### src/rtl/sum_serial_pkg.sv
// Shared definitions for the bit-serial adder: FSM state encoding and a
// ceiling-log2 helper used to size the bit-step counter.
package sum_serial_pkg;

  typedef enum logic [1:0] {
    IDLE = 2'b00,
    RUN  = 2'b01,
    DONE = 2'b10
  } state_t;

  // Smallest r with 2**r >= v; used for counter width (v >= 2).
  function automatic int unsigned clog2(input int unsigned v);
    int unsigned r;
    r = 0;
    while ((64'd1 << r) < 64'(v)) r++;
    return r;
  endfunction

endpackage

### src/rtl/full_add_cell.sv
// Single-bit full adder cell, purely combinational.
// Ports: x, y - operand bits; ci - carry in; s - sum bit; co - carry out.
module full_add_cell (
  input  logic x,
  input  logic y,
  input  logic ci,
  output logic s,
  output logic co
);

  assign s  = x ^ y ^ ci;
  assign co = (x & y) | (ci & (x ^ y));

endmodule

### src/rtl/sum_nbits_serial.sv
// Bit-serial WIDTH-bit adder: one full-adder cell, one bit per clock, LSB
// first, with start/busy/done handshake, carry-in, carry-out and signed
// overflow.
// Ports:
//   clk, rst_n        - clock (rising edge), async active-low reset
//   start             - request, honoured only in IDLE or DONE
//   a, b, cin         - operands and carry-in, captured on accepted start
//   busy              - high while bits are being stepped (RUN)
//   done              - one-cycle pulse when s/cout/ovf are updated
//   s, cout, ovf      - sum, carry out of MSB, signed overflow (held)
module sum_nbits_serial
  import sum_serial_pkg::*;
#(
  parameter int unsigned WIDTH = 4
) (
  input  logic             clk,
  input  logic             rst_n,
  input  logic             start,
  input  logic [WIDTH-1:0] a,
  input  logic [WIDTH-1:0] b,
  input  logic             cin,
  output logic             busy,
  output logic             done,
  output logic [WIDTH-1:0] s,
  output logic             cout,
  output logic             ovf
);

  localparam int unsigned CW = clog2(WIDTH);
  localparam logic [CW-1:0] CNT_LAST = CW'(WIDTH - 1);
  localparam logic [CW-1:0] CNT_MSB  = CW'(WIDTH - 2);

  state_t           state_q, state_d;
  logic [WIDTH-1:0] a_q, a_d, b_q, b_d, sr_q, sr_d;
  logic [WIDTH-1:0] s_d;
  logic [CW-1:0]    cnt_q, cnt_d;
  logic             carry_q, carry_d, c_msb_q, c_msb_d;
  logic             busy_d, done_d, cout_d, ovf_d;
  logic             sum_bit, c_next;

  // The only adder: operates on the current LSBs and the running carry.
  full_add_cell u_fa (
    .x  (a_q[0]),
    .y  (b_q[0]),
    .ci (carry_q),
    .s  (sum_bit),
    .co (c_next)
  );

  // Next-state and datapath update.
  always_comb begin
    state_d = state_q;
    a_d     = a_q;
    b_d     = b_q;
    sr_d    = sr_q;
    cnt_d   = cnt_q;
    carry_d = carry_q;
    c_msb_d = c_msb_q;
    s_d     = s;
    cout_d  = cout;
    ovf_d   = ovf;

    case (state_q)
      IDLE, DONE: begin
        if (start) begin
          a_d     = a;
          b_d     = b;
          carry_d = cin;
          cnt_d   = '0;
          state_d = RUN;
        end else begin
          state_d = IDLE;
        end
      end
      RUN: begin
        sr_d    = {sum_bit, sr_q[WIDTH-1:1]};
        a_d     = a_q >> 1;
        b_d     = b_q >> 1;
        carry_d = c_next;
        cnt_d   = cnt_q + CW'(1);
        // Carry generated by bit WIDTH-2 is the carry into the MSB.
        if (cnt_q == CNT_MSB) c_msb_d = c_next;
        if (cnt_q == CNT_LAST) begin
          s_d     = {sum_bit, sr_q[WIDTH-1:1]};
          cout_d  = c_next;
          ovf_d   = c_msb_q ^ c_next;
          cnt_d   = '0;
          state_d = DONE;
        end
      end
      default: state_d = IDLE;
    endcase

    busy_d = (state_d == RUN);
    done_d = (state_d == DONE);
  end

  // State, datapath and output registers.
  always_ff @(posedge clk or negedge rst_n) begin
    if (!rst_n) begin
      state_q <= IDLE;
      a_q     <= '0;
      b_q     <= '0;
      sr_q    <= '0;
      cnt_q   <= '0;
      carry_q <= 1'b0;
      c_msb_q <= 1'b0;
      busy    <= 1'b0;
      done    <= 1'b0;
      s       <= '0;
      cout    <= 1'b0;
      ovf     <= 1'b0;
    end else begin
      state_q <= state_d;
      a_q     <= a_d;
      b_q     <= b_d;
      sr_q    <= sr_d;
      cnt_q   <= cnt_d;
      carry_q <= carry_d;
      c_msb_q <= c_msb_d;
      busy    <= busy_d;
      done    <= done_d;
      s       <= s_d;
      cout    <= cout_d;
      ovf     <= ovf_d;
    end
  end

endmodule

### config.mk
export PLATFORM = asap7
export DESIGN_NAME = sum_nbits_serial
export DESIGN_NICKNAME = d
export VERILOG_FILES = /design/src/rtl/sum_serial_pkg.sv /design/src/rtl/full_add_cell.sv /design/src/rtl/sum_nbits_serial.sv
export SDC_FILE = /design/constraint.sdc
export NUM_CORES = 1
export LEC_CHECK = 0
export BUFFER_PORTS_ARGS = -buffer_cell BUFx2_ASAP7_75t_R
export CAP_MARGIN = 0
export CORE_MARGIN = 1.2
export CORE_UTILIZATION = 60
export CORNER = WC
export CTS_CLUSTER_DIAMETER = 30
export DETAILED_ROUTE_END_ITERATION = 8
export GPL_TIMING_DRIVEN = 0
export PLACE_DENSITY = 0.94
export SYNTH_ARGS = -nofsm -noshare
export SYNTH_HDL_FRONTEND = slang
export SYNTH_HIERARCHICAL = 1
export SYNTH_MINIMUM_KEEP_SIZE = 0
export SYNTH_SLANG_ARGS = --single-unit
export TNS_END_PERCENT = 100
### constraint.sdc
# times in ps, capacitances in fF
create_clock -name clk -period 890 [get_ports clk]
set_clock_uncertainty 15 [all_clocks]
set_input_delay 44.5 -clock clk [delete_from_list [all_inputs] [get_ports clk]]
set_output_delay 44.5 -clock clk [all_outputs]
set_load 1 [all_outputs]
== Word-level counts from Yosys, hierarchy flattened ==
Index checks and enable logic that the tools add are counted.
Storage, ports and cells
  bits of input ports: 12
  bits in registers: 26
  output and inout port bits: 8
  logic and storage cells: 44
Cells by class
  $add $sub $neg: 1
  equal/unequal tests: 7
  reductions and logical operators: 6
  muxes and demuxes: 12
  bitwise operators: 6
Operator list (count)
  4-bit one-hot mux with 2 select lines: 2
  2-bit == test (second input constant): 4
  4-bit 2-to-1 mux: 2
  2-bit one-hot mux with 2 select lines: 2
  2-bit 2-to-1 mux: 3
  2-bit AND reduction: 3
  2-bit by 1-bit == test with 1-bit output (second input constant): 2
  1-bit bitwise XOR: 3
  2-bit by 1-bit adder with 2-bit output (second input constant): 1
  1-bit AND: 2
  2-bit zero test: 1
  1-bit 2-to-1 mux: 2
  2-bit != test (second input constant): 1
  1-bit one-hot mux with 2 select lines: 1
  2-bit nonzero test: 1
  2-bit OR reduction: 1
  1-bit bitwise OR: 1

== Logic depth before layout (Yosys ltp) ==
Gate-level depths: netlist of the first run.
  word-level depth: 4
  gate-level depth with buffers: 6

== Hierarchy ==
The synthesis of the first run kept the hierarchy.
Modules (own cells, without submodules)
  sum_nbits_serial: instances 1, sequential area each 8.719 um^2, area an instance 16.344 um^2, cells an instance 105
  full_add_cell: instances 1, sequential area each 0.000 um^2, area an instance 0.350 um^2, cells an instance 3

== Least setup slack after synthesis of the first run ==
OpenSTA, ideal clock, no wires.
  kind: flip-flop to flip-flop
  start point: register a_q[0]
  end point: register s[3]
  stages on the path, launching flop included: 6
  setup time: 34.6 ps
  path slack: 552.1 ps
  arrival time: 288.3 ps
  cells stage by stage: DFFASRHQNx1 INVx1 FAx1 INVx3 AND4x1 AO21x1
On the way
  word-level cells in the longest chain between the ends: 2
Ends and longest elaborated chain
  start: declaration: line sum_nbits_serial.sv:34  | logic [WIDTH-1:0] a_q, a_d, b_q, b_d, sr_q, sr_d;
  start signal: assignment: line sum_nbits_serial.sv:102  | a_q <= '0;
  start signal: assignment: line sum_nbits_serial.sv:115  | a_q <= a_d;
  1-bit bitwise XOR (2 in a row): line full_add_cell.sv:11  | assign s = x ^ y ^ ci;
  via sum_bit: line sum_nbits_serial.sv:39  | logic sum_bit, c_next;
  end signal: assignment: line sum_nbits_serial.sv:110  | s <= '0;
  end signal: assignment: line sum_nbits_serial.sv:123  | s <= s_d;
  end: declaration: line sum_nbits_serial.sv:24  | output logic [WIDTH-1:0] s,
The timed path passes the listed nets, and every way through them passes these cells.
A chain may end at the register's enable or synchronous reset.

== Worst setup path after layout of the first run ==
Ends and elaborated chain as after synthesis.

==> impl_metrics.toml, run 1 <==
[global_routing]
track_usage = 0.0620
overflow = 0
grt_max_degree = 24
grt_pass1_vias = 1114
gr-usage-m4 = 0.0169
grt_pass1_wl_um = 473
use_m2 = 0.127
grt_use_m3 = 0.129
busiest_layer = "M3"

[finish]
final_area_um2 = 20.5
nets = 169
instances_no_fill = 191
syn_to_final_growth_pct = 23.0
fin_util = 0.815
diodes = 0
drive_gt1_frac = 0.316

[synthesis]
synth.top_cells.by_count = "DFFASRHQNx1, INVx1, AND3x1"
syn_inst = 108
synth_area_um2 = 16.7
synth_cell_types = 27
ys_seq_area_frac = 0.522
async_flop_share = 1.00
syn_avg_cell_area_um2 = 0.155
yosysMostFrequentCell = "DFFASRHQNx1"
synthTopCellsByArea = "DFFASRHQNx1, AO221x1, INVx1"
yosysWarnings = 33
synth_top_area_frac = 0.522
yosysTopAreaCell = "DFFASRHQNx1"
synth_seq_cells = 23
synthFlopType = "DFFASRHQNx1"

[worst_setup_path]
r2r_cells = 5
r2r_start = "a_q[0]"
cp.arrival_ps = 405
cp_data_required_time_ps = 920
cp_max_fo = 2
startpoint_type = "flop"
critPathKind = "flop to flop"
crit_end = "s[3]"
r2r-end = "s[3]"
crit_start = "a_q[0]"
cp-end-kind = "flop"
rrSetupSlack_ps = 516

[timing]
setup_violations = 0
fmax_ghz = 2.67
finalSetupTns_ps = 0
period_minus_slack_ps = 374
grt_setup_unrepaired = "false"
whs_ps = 3.58
relSlewSlack = 0.530
setup_ws_ps = 516
hold_violations = 0
report.final.slew_viol_count = 0
tightest_slew_ps = 150
fin_crit_sh = 0.420

[clocking]
root_buffer = "BUFx2"
path_clk_slew_ps = 57
htree_levels = 1
clock_path_buffers = 2
cts_tree = "done"
post_cts_resized = 0
clk_latency_ps = 69
cts_buffers = 3
clock-sinks = 23

[route]
avgViaCountPerCell = 6.29
wl_m4_um = 28
avgRoutedWirePerCell_um = 1.50
drt_iter0_drc = 36
num_vias = 1202
drc = 0
totalWireLength_um = 287
dr.pass1.iters = 2
detail-route-antenna-nets = 0
m2_length_um = 93
wl_m3_um = 145

[placed_design]
portBuffers = 19
dp_hpwl_um = 227
dp_slack_ps = 521
placed_area_um2 = 20.1
gp_congestion = 0.461
dp_cells = 185

[floorplan]
core_um2 = 25.2
die_area_um2 = 58.9
rows = 18
die_h_um = 7.67
pin_count = 20
chipWidth_um = 7.67
start_util = 0.663

[power_and_ir_drop]
p_leak_nw = 172
peakVddDrop_uv = 3870
power_density_mw_per_mm2 = 5970
power_mw = 0.123

[run]
maxCapViolCount = 0

[hold_path]
hp-class = "input pin to flop"

[run_status]
status = "completed"
==> how the worst min path moves through the flow <==
stage / from / to / slack (ps) / cells after the start
finish: b[1] / b_q[1] / 4 / 3
floorplan: rst_n / a_q[0] / 1 / 0
global route: b[1] / b_q[1] / 1 / 3
CTS: cin / carry_q / 5 / 3
detailed placement: rst_n / ovf / 62 / 1
global placement: rst_n / ovf / 62 / 1
==> worst max-delay path, cell delays in order (launching register included) <==
cell         delay [ps]
DFFASRHQNx1          97
INVx1                33
FAx1                109
INVx3                23
AND4x1               47
AO21x1               26
==> state kept, by name (all words and copies together) (netlist names) <==
signal   flops
state_q      1
carry_q      1
cnt_q        2
ovf          1
c_msb_q      1
cout         1
sr_q         3
s            4
a_q          4
done         1
b_q          4
==> cells by family after synthesis <==
family,count (synthesis),share of synthesized area
adder cells (fa/ha/maj),1,0.0122
AO/OA/AOI/OAI,26,0.197
AND/OR/NAND/NOR,22,0.123
flip-flops,23,0.522
XOR/XNOR,1,0.00961
buffers and inverters,34,0.134
other,1,0.00262
==> power breakdown <==
part | switching [mW] | internal [mW]
logic | 0.0317 | 0.0336
registers | 0.00670 | 0.0400
clock network | 0.00682 | 0.00357
==> cells in the final DEF, fill, tap and decap left out, types with 3 or more instances in the layout <==
cell type | Yosys | routed
AND3x1 | 8 | 8
BUFx2 | 3 | 28
AO21x1 | 4 | 4
OA21x2 | 5 | 5
AOI21x1 | 5 | 5
BUFx6f | 4 | 4
TIEHIx1 | 1 | 23
AND4x1 | 7 | 7
DFFASRHQNx1 | 23 | 23
AO221x1 | 7 | 7
INVx1 | 20 | 20
BUFx3 | 3 | 3
==> layout make-up <==
type / instances / area (um2)
Sequential cell: 23 / 8.72
Timing Repair Buffer: 21 / 1.53
Tap cell: 36 / 1.05
Clock buffer: 4 / 0.292
Buffer: 10 / 1.06
Tie cell: 23 / 1.01
Inverter: 24 / 1.17
Fill cell: 118 / 4.67
Multi-Input combinational cell: 50 / 5.70
==> repair_timing <==
| action | in CTS | in global routing |
|---|---|---|
| setup buffers | 0 | 0 |
| endpoints found under the hold margin | 23 | 0 |
| hold buffers | 2 | 0 |
==> per-layer routing <==
| metal | up-vias | part of all wire |
|---|---|---|
| M4 | 22 | 0.098 |
| M2 | 646 | 0.32 |
| M1 | 431 | - |
| M6 | 0 | 0 |
| M3 | 103 | 0.51 |
| M5 | 0 | 0.066 |
| M7 | - | 0 |
Power figures use the tool's default switching activity.
==> run 2, diff against run 1 <==
--- a/config.mk
+++ b/config.mk
@@ -8,12 +8,12 @@
 export BUFFER_PORTS_ARGS = -buffer_cell BUFx2_ASAP7_75t_R
 export CAP_MARGIN = 0
 export CORE_MARGIN = 1.2
-export CORE_UTILIZATION = 60
+export CORE_UTILIZATION = 50
 export CORNER = WC
 export CTS_CLUSTER_DIAMETER = 30
 export DETAILED_ROUTE_END_ITERATION = 8
 export GPL_TIMING_DRIVEN = 0
-export PLACE_DENSITY = 0.94
+export PLACE_DENSITY = 0.85
 export SYNTH_ARGS = -nofsm -noshare
 export SYNTH_HDL_FRONTEND = slang
 export SYNTH_HIERARCHICAL = 1
==> constraint.sdc (replaced) <==
# times in ps, capacitances in fF
create_clock -name clk -period 335 [get_ports clk]
set_clock_uncertainty 15 [all_clocks]
set_input_delay 16.75 -clock clk [delete_from_list [all_inputs] [get_ports clk]]
set_output_delay 16.75 -clock clk [all_outputs]
set_load 1 [all_outputs]
==> impl_metrics.toml, run 2 (synthesized netlist as in run 1, its figures left out) <==
[placed_design]
portBuffers = 19
gp_congestion = 0.454
dp_slack_ps = -15.2
dp_hpwl_um = 221
dp_cells = 189

[power_and_ir_drop]
power_mw = 0.352
p_switching_mw = 0.131
power_density_mw_per_mm2 = 15600
seqPwrFrac = 0.357
pwr-share-comb = 0.564
swShare = 0.371
peakVddDrop_uv = 9010
p_int_mw = 0.221
p_clk_frac = 0.079
p_leak_nw = 202

[floorplan]
start_util = 0.540
die_area_um2 = 66.9
rows = 20
die_h_um = 8.18
core_um2 = 30.9
chipWidth_um = 8.18
pin_count = 20

[finish]
instances_no_fill = 215
top_regs = "a_q (4), b_q (4), s (4)"
layout_common_cells = "BUFx2, DFFASRHQNx1, TIEHIx1"
syn_to_final_growth_pct = 35.1
final_common_cell = "BUFx2"
drive_gt1_frac = 0.417
fillCellCount = 136
multiInputGateArea_um2 = 5.76
diodes = 0
nets = 189
area.sequential_um2 = 8.72

[clocking]
cts_tree = "done"
clock_path_buffers = 2
htree_levels = 1
path_clk_slew_ps = 57
clock-sinks = 23
cts_buffers = 3
root_buffer = "BUFx2"
clk_latency_ps = 72

[worst_setup_path]
cp.arrival_ps = 395
startpoint_type = "flop"
cp_max_fo = 2
r2r_cells = 5
critPathKind = "flop to flop"
cp_data_required_time_ps = 367
r2r-end = "s[3]"
r2r_start = "a_q[0]"
cp-end-kind = "flop"
rrSetupSlack_ps = -28

[route]
num_vias = 1277
detail-route-antenna-nets = 0
totalWireLength_um = 341
drt_iter0_drc = 29
avgViaCountPerCell = 5.94
drc = 0
avgRoutedWirePerCell_um = 1.59
dr.pass1.iters = 3

[global_routing]
busiest_layer = "M3"
grt_max_degree = 24
overflow = 0
use_m2 = 0.119
gr-usage-m4 = 0.0190
grt_pass1_wl_um = 536
track_usage = 0.0629
grt_use_m3 = 0.139
grt_pass1_vias = 1173

[hold_path]
holdPathEnd = "carry_q"
whs_path_depth = 4
hp-start = "cin"
hp-class = "input pin to flop"

[run]
maxCapViolCount = 0

[timing]
period_minus_slack_ps = 363
setup_ws_ps = -28.1
tightest_slew_ps = 147
fin_crit_sh = 1.08
grt_setup_unrepaired = "true"
finalSetupTns_ps = -58.2
fmax_ghz = 2.75
whs_ps = 2.89
relSlewSlack = 0.541
hold_violations = 0
report.final.slew_viol_count = 0
setup_violations = 4

[run_status]
status = "finished with violations"
violations = "setup timing"
## run 2: cell count changes in the layout (fill, tap and decap cells not counted), moves of 2 or more
| cell | before | now |
|---|---|---|
| BUFx6f | 4 | 6 |
| INVx2 | 1 | 3 |
| BUFx2 | 28 | 46 |
| INVx1 | 20 | 17 |
## run 2: layout make-up
cell class	instances	area share
plain buffers	9	0.0485
clock buffers	4	0.0129
inverters	24	0.0549
multi-input cells	50	0.255
flip-flops and latches	23	0.387
well taps	40	0.0517
tie cells	23	0.0446
repair buffers	42	0.145
## run 2: repair_timing
action | in CTS | in global routing
cloned | 0 | 2
pin swaps | 4 | 2
hold buffers | 17 | 1
setup buffers | 1 | 2
gates resized for setup | 2 | 7
endpoints found under the setup margin | 3 | 7
endpoints found under the hold margin | 33 | 1
## run 2: per-layer routing
layer | wire [um] | part of all wire | vias up
M1 | - | - | 471
M2 | 109 | 0.32 | 681
M3 | 183 | 0.54 | 101
M4 | 30 | 0.088 | 24
M5 | 17 | 0.050 | 0
M6 | 0 | 0 | 0
M7 | 0 | 0 | -
## run 2: through the flow
step           cell area (um2)  utilization
6_report                  22.6        0.730
5_1_grt                   22.6        0.730
4_1_cts                   21.9        0.708
3_5_place_dp              20.2        0.655
3_3_place_gp              20.2        0.655
2_1_floorplan             17.7            -
## run 2: worst max-delay path by stage
stage            start   end  slack, ps  cells after the start
6_report        a_q[0]  s[3]        -28                      5
5_1_grt         a_q[0]  s[3]        -36                      5
4_1_cts        carry_q  s[3]        -25                      5
3_5_place_dp   carry_q  s[3]        -15                      5
3_3_place_gp    b_q[0]  s[3]        -17                      5
2_1_floorplan   b_q[0]  s[3]          1                      5
## run 2: worst max-delay path, cell delays in order, from the launching register on
cell,delay (ps)
DFFASRHQNx1,105
INVx2,25
FAx1,96
INVx3,25
AND4x1,46
AO21x1,26
## run 2: power groups by stage
stage	registers (mW)	clock network (mW)	logic, mW
6_report	0.126	0.0278	0.199
5_1_grt	0.128	0.0296	0.209
4_1_cts	0.125	0.0280	0.178
3_5_place_dp	0.127	0	0.172
3_3_place_gp	0.126	0	0.169
2_1_floorplan	0.124	0	0.145
==> run 3, diff against run 2 <==
--- a/config.mk
+++ b/config.mk
@@ -8,12 +8,13 @@
 export BUFFER_PORTS_ARGS = -buffer_cell BUFx2_ASAP7_75t_R
 export CAP_MARGIN = 0
 export CORE_MARGIN = 1.2
-export CORE_UTILIZATION = 50
+export CORE_UTILIZATION = 52
 export CORNER = WC
+export CTS_BUF_LIST = BUFx4_ASAP7_75t_R BUFx8_ASAP7_75t_R
 export CTS_CLUSTER_DIAMETER = 30
 export DETAILED_ROUTE_END_ITERATION = 8
 export GPL_TIMING_DRIVEN = 0
-export PLACE_DENSITY = 0.85
+export PLACE_DENSITY = 0.87
 export SYNTH_ARGS = -nofsm -noshare
 export SYNTH_HDL_FRONTEND = slang
 export SYNTH_HIERARCHICAL = 1
==> impl_metrics.toml, run 3 (synthesized netlist as in run 1, its figures left out) <==
[run_status]
status = "finished with violations"
violations = "setup timing"

[global_routing]
grt_pass1_vias = 1193
track_usage = 0.0598
grt_max_degree = 24
grt_pass1_wl_um = 518
overflow = 0

[route]
totalWireLength_um = 308
num_vias = 1226
drc = 0
avgViaCountPerCell = 5.92
dr.pass1.iters = 3
avgRoutedWirePerCell_um = 1.49
m2_length_um = 99
detail-route-antenna-nets = 0
drt_iter0_drc = 35
wl_m4_um = 29
wl_m3_um = 156

[clocking]
root_buffer = "BUFx4"
clock_path_buffers = 2
cts_buffers = 3
clock-sinks = 23
htree_levels = 1
cts_tree = "done"
path_clk_slew_ps = 36
clk_latency_ps = 75

[power_and_ir_drop]
p_int_mw = 0.218
p_switching_mw = 0.124
power_density_mw_per_mm2 = 15700
seqPwrFrac = 0.365
power_mw = 0.342
p_leak_nw = 190
p_clk_frac = 0.102
pwr-share-comb = 0.533
peakVddDrop_uv = 9590
swShare = 0.361

[finish]
top_regs = "a_q (4), b_q (4), s (4)"
diodes = 0
final_common_cell = "BUFx2"
final_area_um2 = 21.7
fillCellCount = 158
layout_common_cells = "BUFx2, DFFASRHQNx1, TIEHIx1"
nets = 181
drive_gt1_frac = 0.377
syn_to_final_growth_pct = 30.2

[worst_setup_path]
cp-end-kind = "flop"
cp_max_fo = 2
cp_data_required_time_ps = 368
critPathKind = "flop to flop"
worstPathCellList = "INVx2 > FAx1 > INVx3 > AND4x1 > AO21x1"
crit_path_max_incr_delay_ps = 99
rrSetupSlack_ps = -22
startpoint_type = "flop"
cp.arrival_ps = 390
cp_slowest_cell = "DFFASRHQNx1"

[placed_design]
gp_congestion = 0.459
dp_hpwl_um = 215
portBuffers = 19
placed_area_um2 = 20.2

[timing]
period_minus_slack_ps = 357
report.final.slew_viol_count = 0
hold_violations = 0
grt_setup_unrepaired = "true"
fmax_ghz = 2.80
setup_violations = 4
setup_ws_ps = -22.5
fin_crit_sh = 1.07
tightest_slew_ps = 154
relSlewSlack = 0.518

[floorplan]
pin_count = 20
start_util = 0.550
die_area_um2 = 65.1
die_h_um = 8.07
rows = 20
core_um2 = 30.3
chipWidth_um = 8.07

[hold_path]
hp-class = "input pin to flop"

[run]
maxCapViolCount = 0
-- run 3: changes by cell type in the layout (fill, tap and decap cells not counted), sizes merged --
cell  change
BUF       -8
-- run 3: area by class of cell --
| type | count | area [um2] | share of cell area |
|---|---|---|---|
| clock buffer | 4 | 0.408 | 0.0188 |
| sequential | 23 | 8.72 | 0.401 |
| tap | 40 | 1.17 | 0.0537 |
| multi-input combinational | 50 | 5.70 | 0.262 |
| tie | 23 | 1.01 | 0.0463 |
| inverter | 24 | 1.20 | 0.0550 |
| buffer | 10 | 1.06 | 0.0490 |
| timing repair buffer | 33 | 2.48 | 0.114 |
-- run 3: worst max-delay path, delay by kind of cell, from the launching register on --
kind	cells	cell delay (ps)
buf+inv	2	48
fa+ha+maj	1	97
compound gates	1	26
simple gates	1	44
flops	1	99
-- run 3: path summary, 6_finish.rpt --
kind                       cells after the start      end    from
setup / recovery                               5     s[3]  a_q[0]
hold / removal                                 4   b_q[2]    b[2]
setup reg to reg                               5     s[3]  a_q[0]
hold reg to reg                                1     s[2]    s[2]
max in group asynchronous                      4     s[3]   rst_n
min in group asynchronous                      4  carry_q   rst_n
-- run 3: per-stage QoR --
stage          hold slack (ps)  setup TNS, ps  worst slack [ps]   util  instances
2_1_floorplan            -26.5              0              1.10      -        130
3_3_place_gp              33.7          -23.9             -16.4  0.667        189
3_5_place_dp              35.6          -30.2             -18.3  0.667        189
4_1_cts                   2.17          -35.4             -20.7  0.715        207
5_1_grt                   3.34          -87.5             -35.8  0.717        207
6_report                  2.83          -45.6             -22.5  0.717        207
-- run 3: power groups by stage --
stage	logic (mW)	registers (mW)	clock network [mW]
4_1_cts	0.179	0.125	0.0353
2_1_floorplan	0.145	0.124	0
6_report	0.182	0.125	0.0348
5_1_grt	0.192	0.127	0.0370
3_5_place_dp	0.172	0.127	0
3_3_place_gp	0.169	0.126	0
-- run 3: what timing repair did --
item                                    4_1_cts  5_1_grt
pin swaps                                     4        1
gates resized for setup                       0        1
endpoints found under the setup margin        3        4
hold buffers                                 12        0
setup buffers                                 2        0
endpoints found under the hold margin        32        0
-- run 3: per-layer routing --
layer / vias up / GRT usage / part of all wire
M7: - / 0 / 0
M6: 0 / 0 / 0
M5: 0 / 0.0324 / 0.075
M4: 22 / 0.0149 / 0.094
M3: 99 / 0.118 / 0.51
M2: 650 / 0.128 / 0.32
M1: 455 / - / -
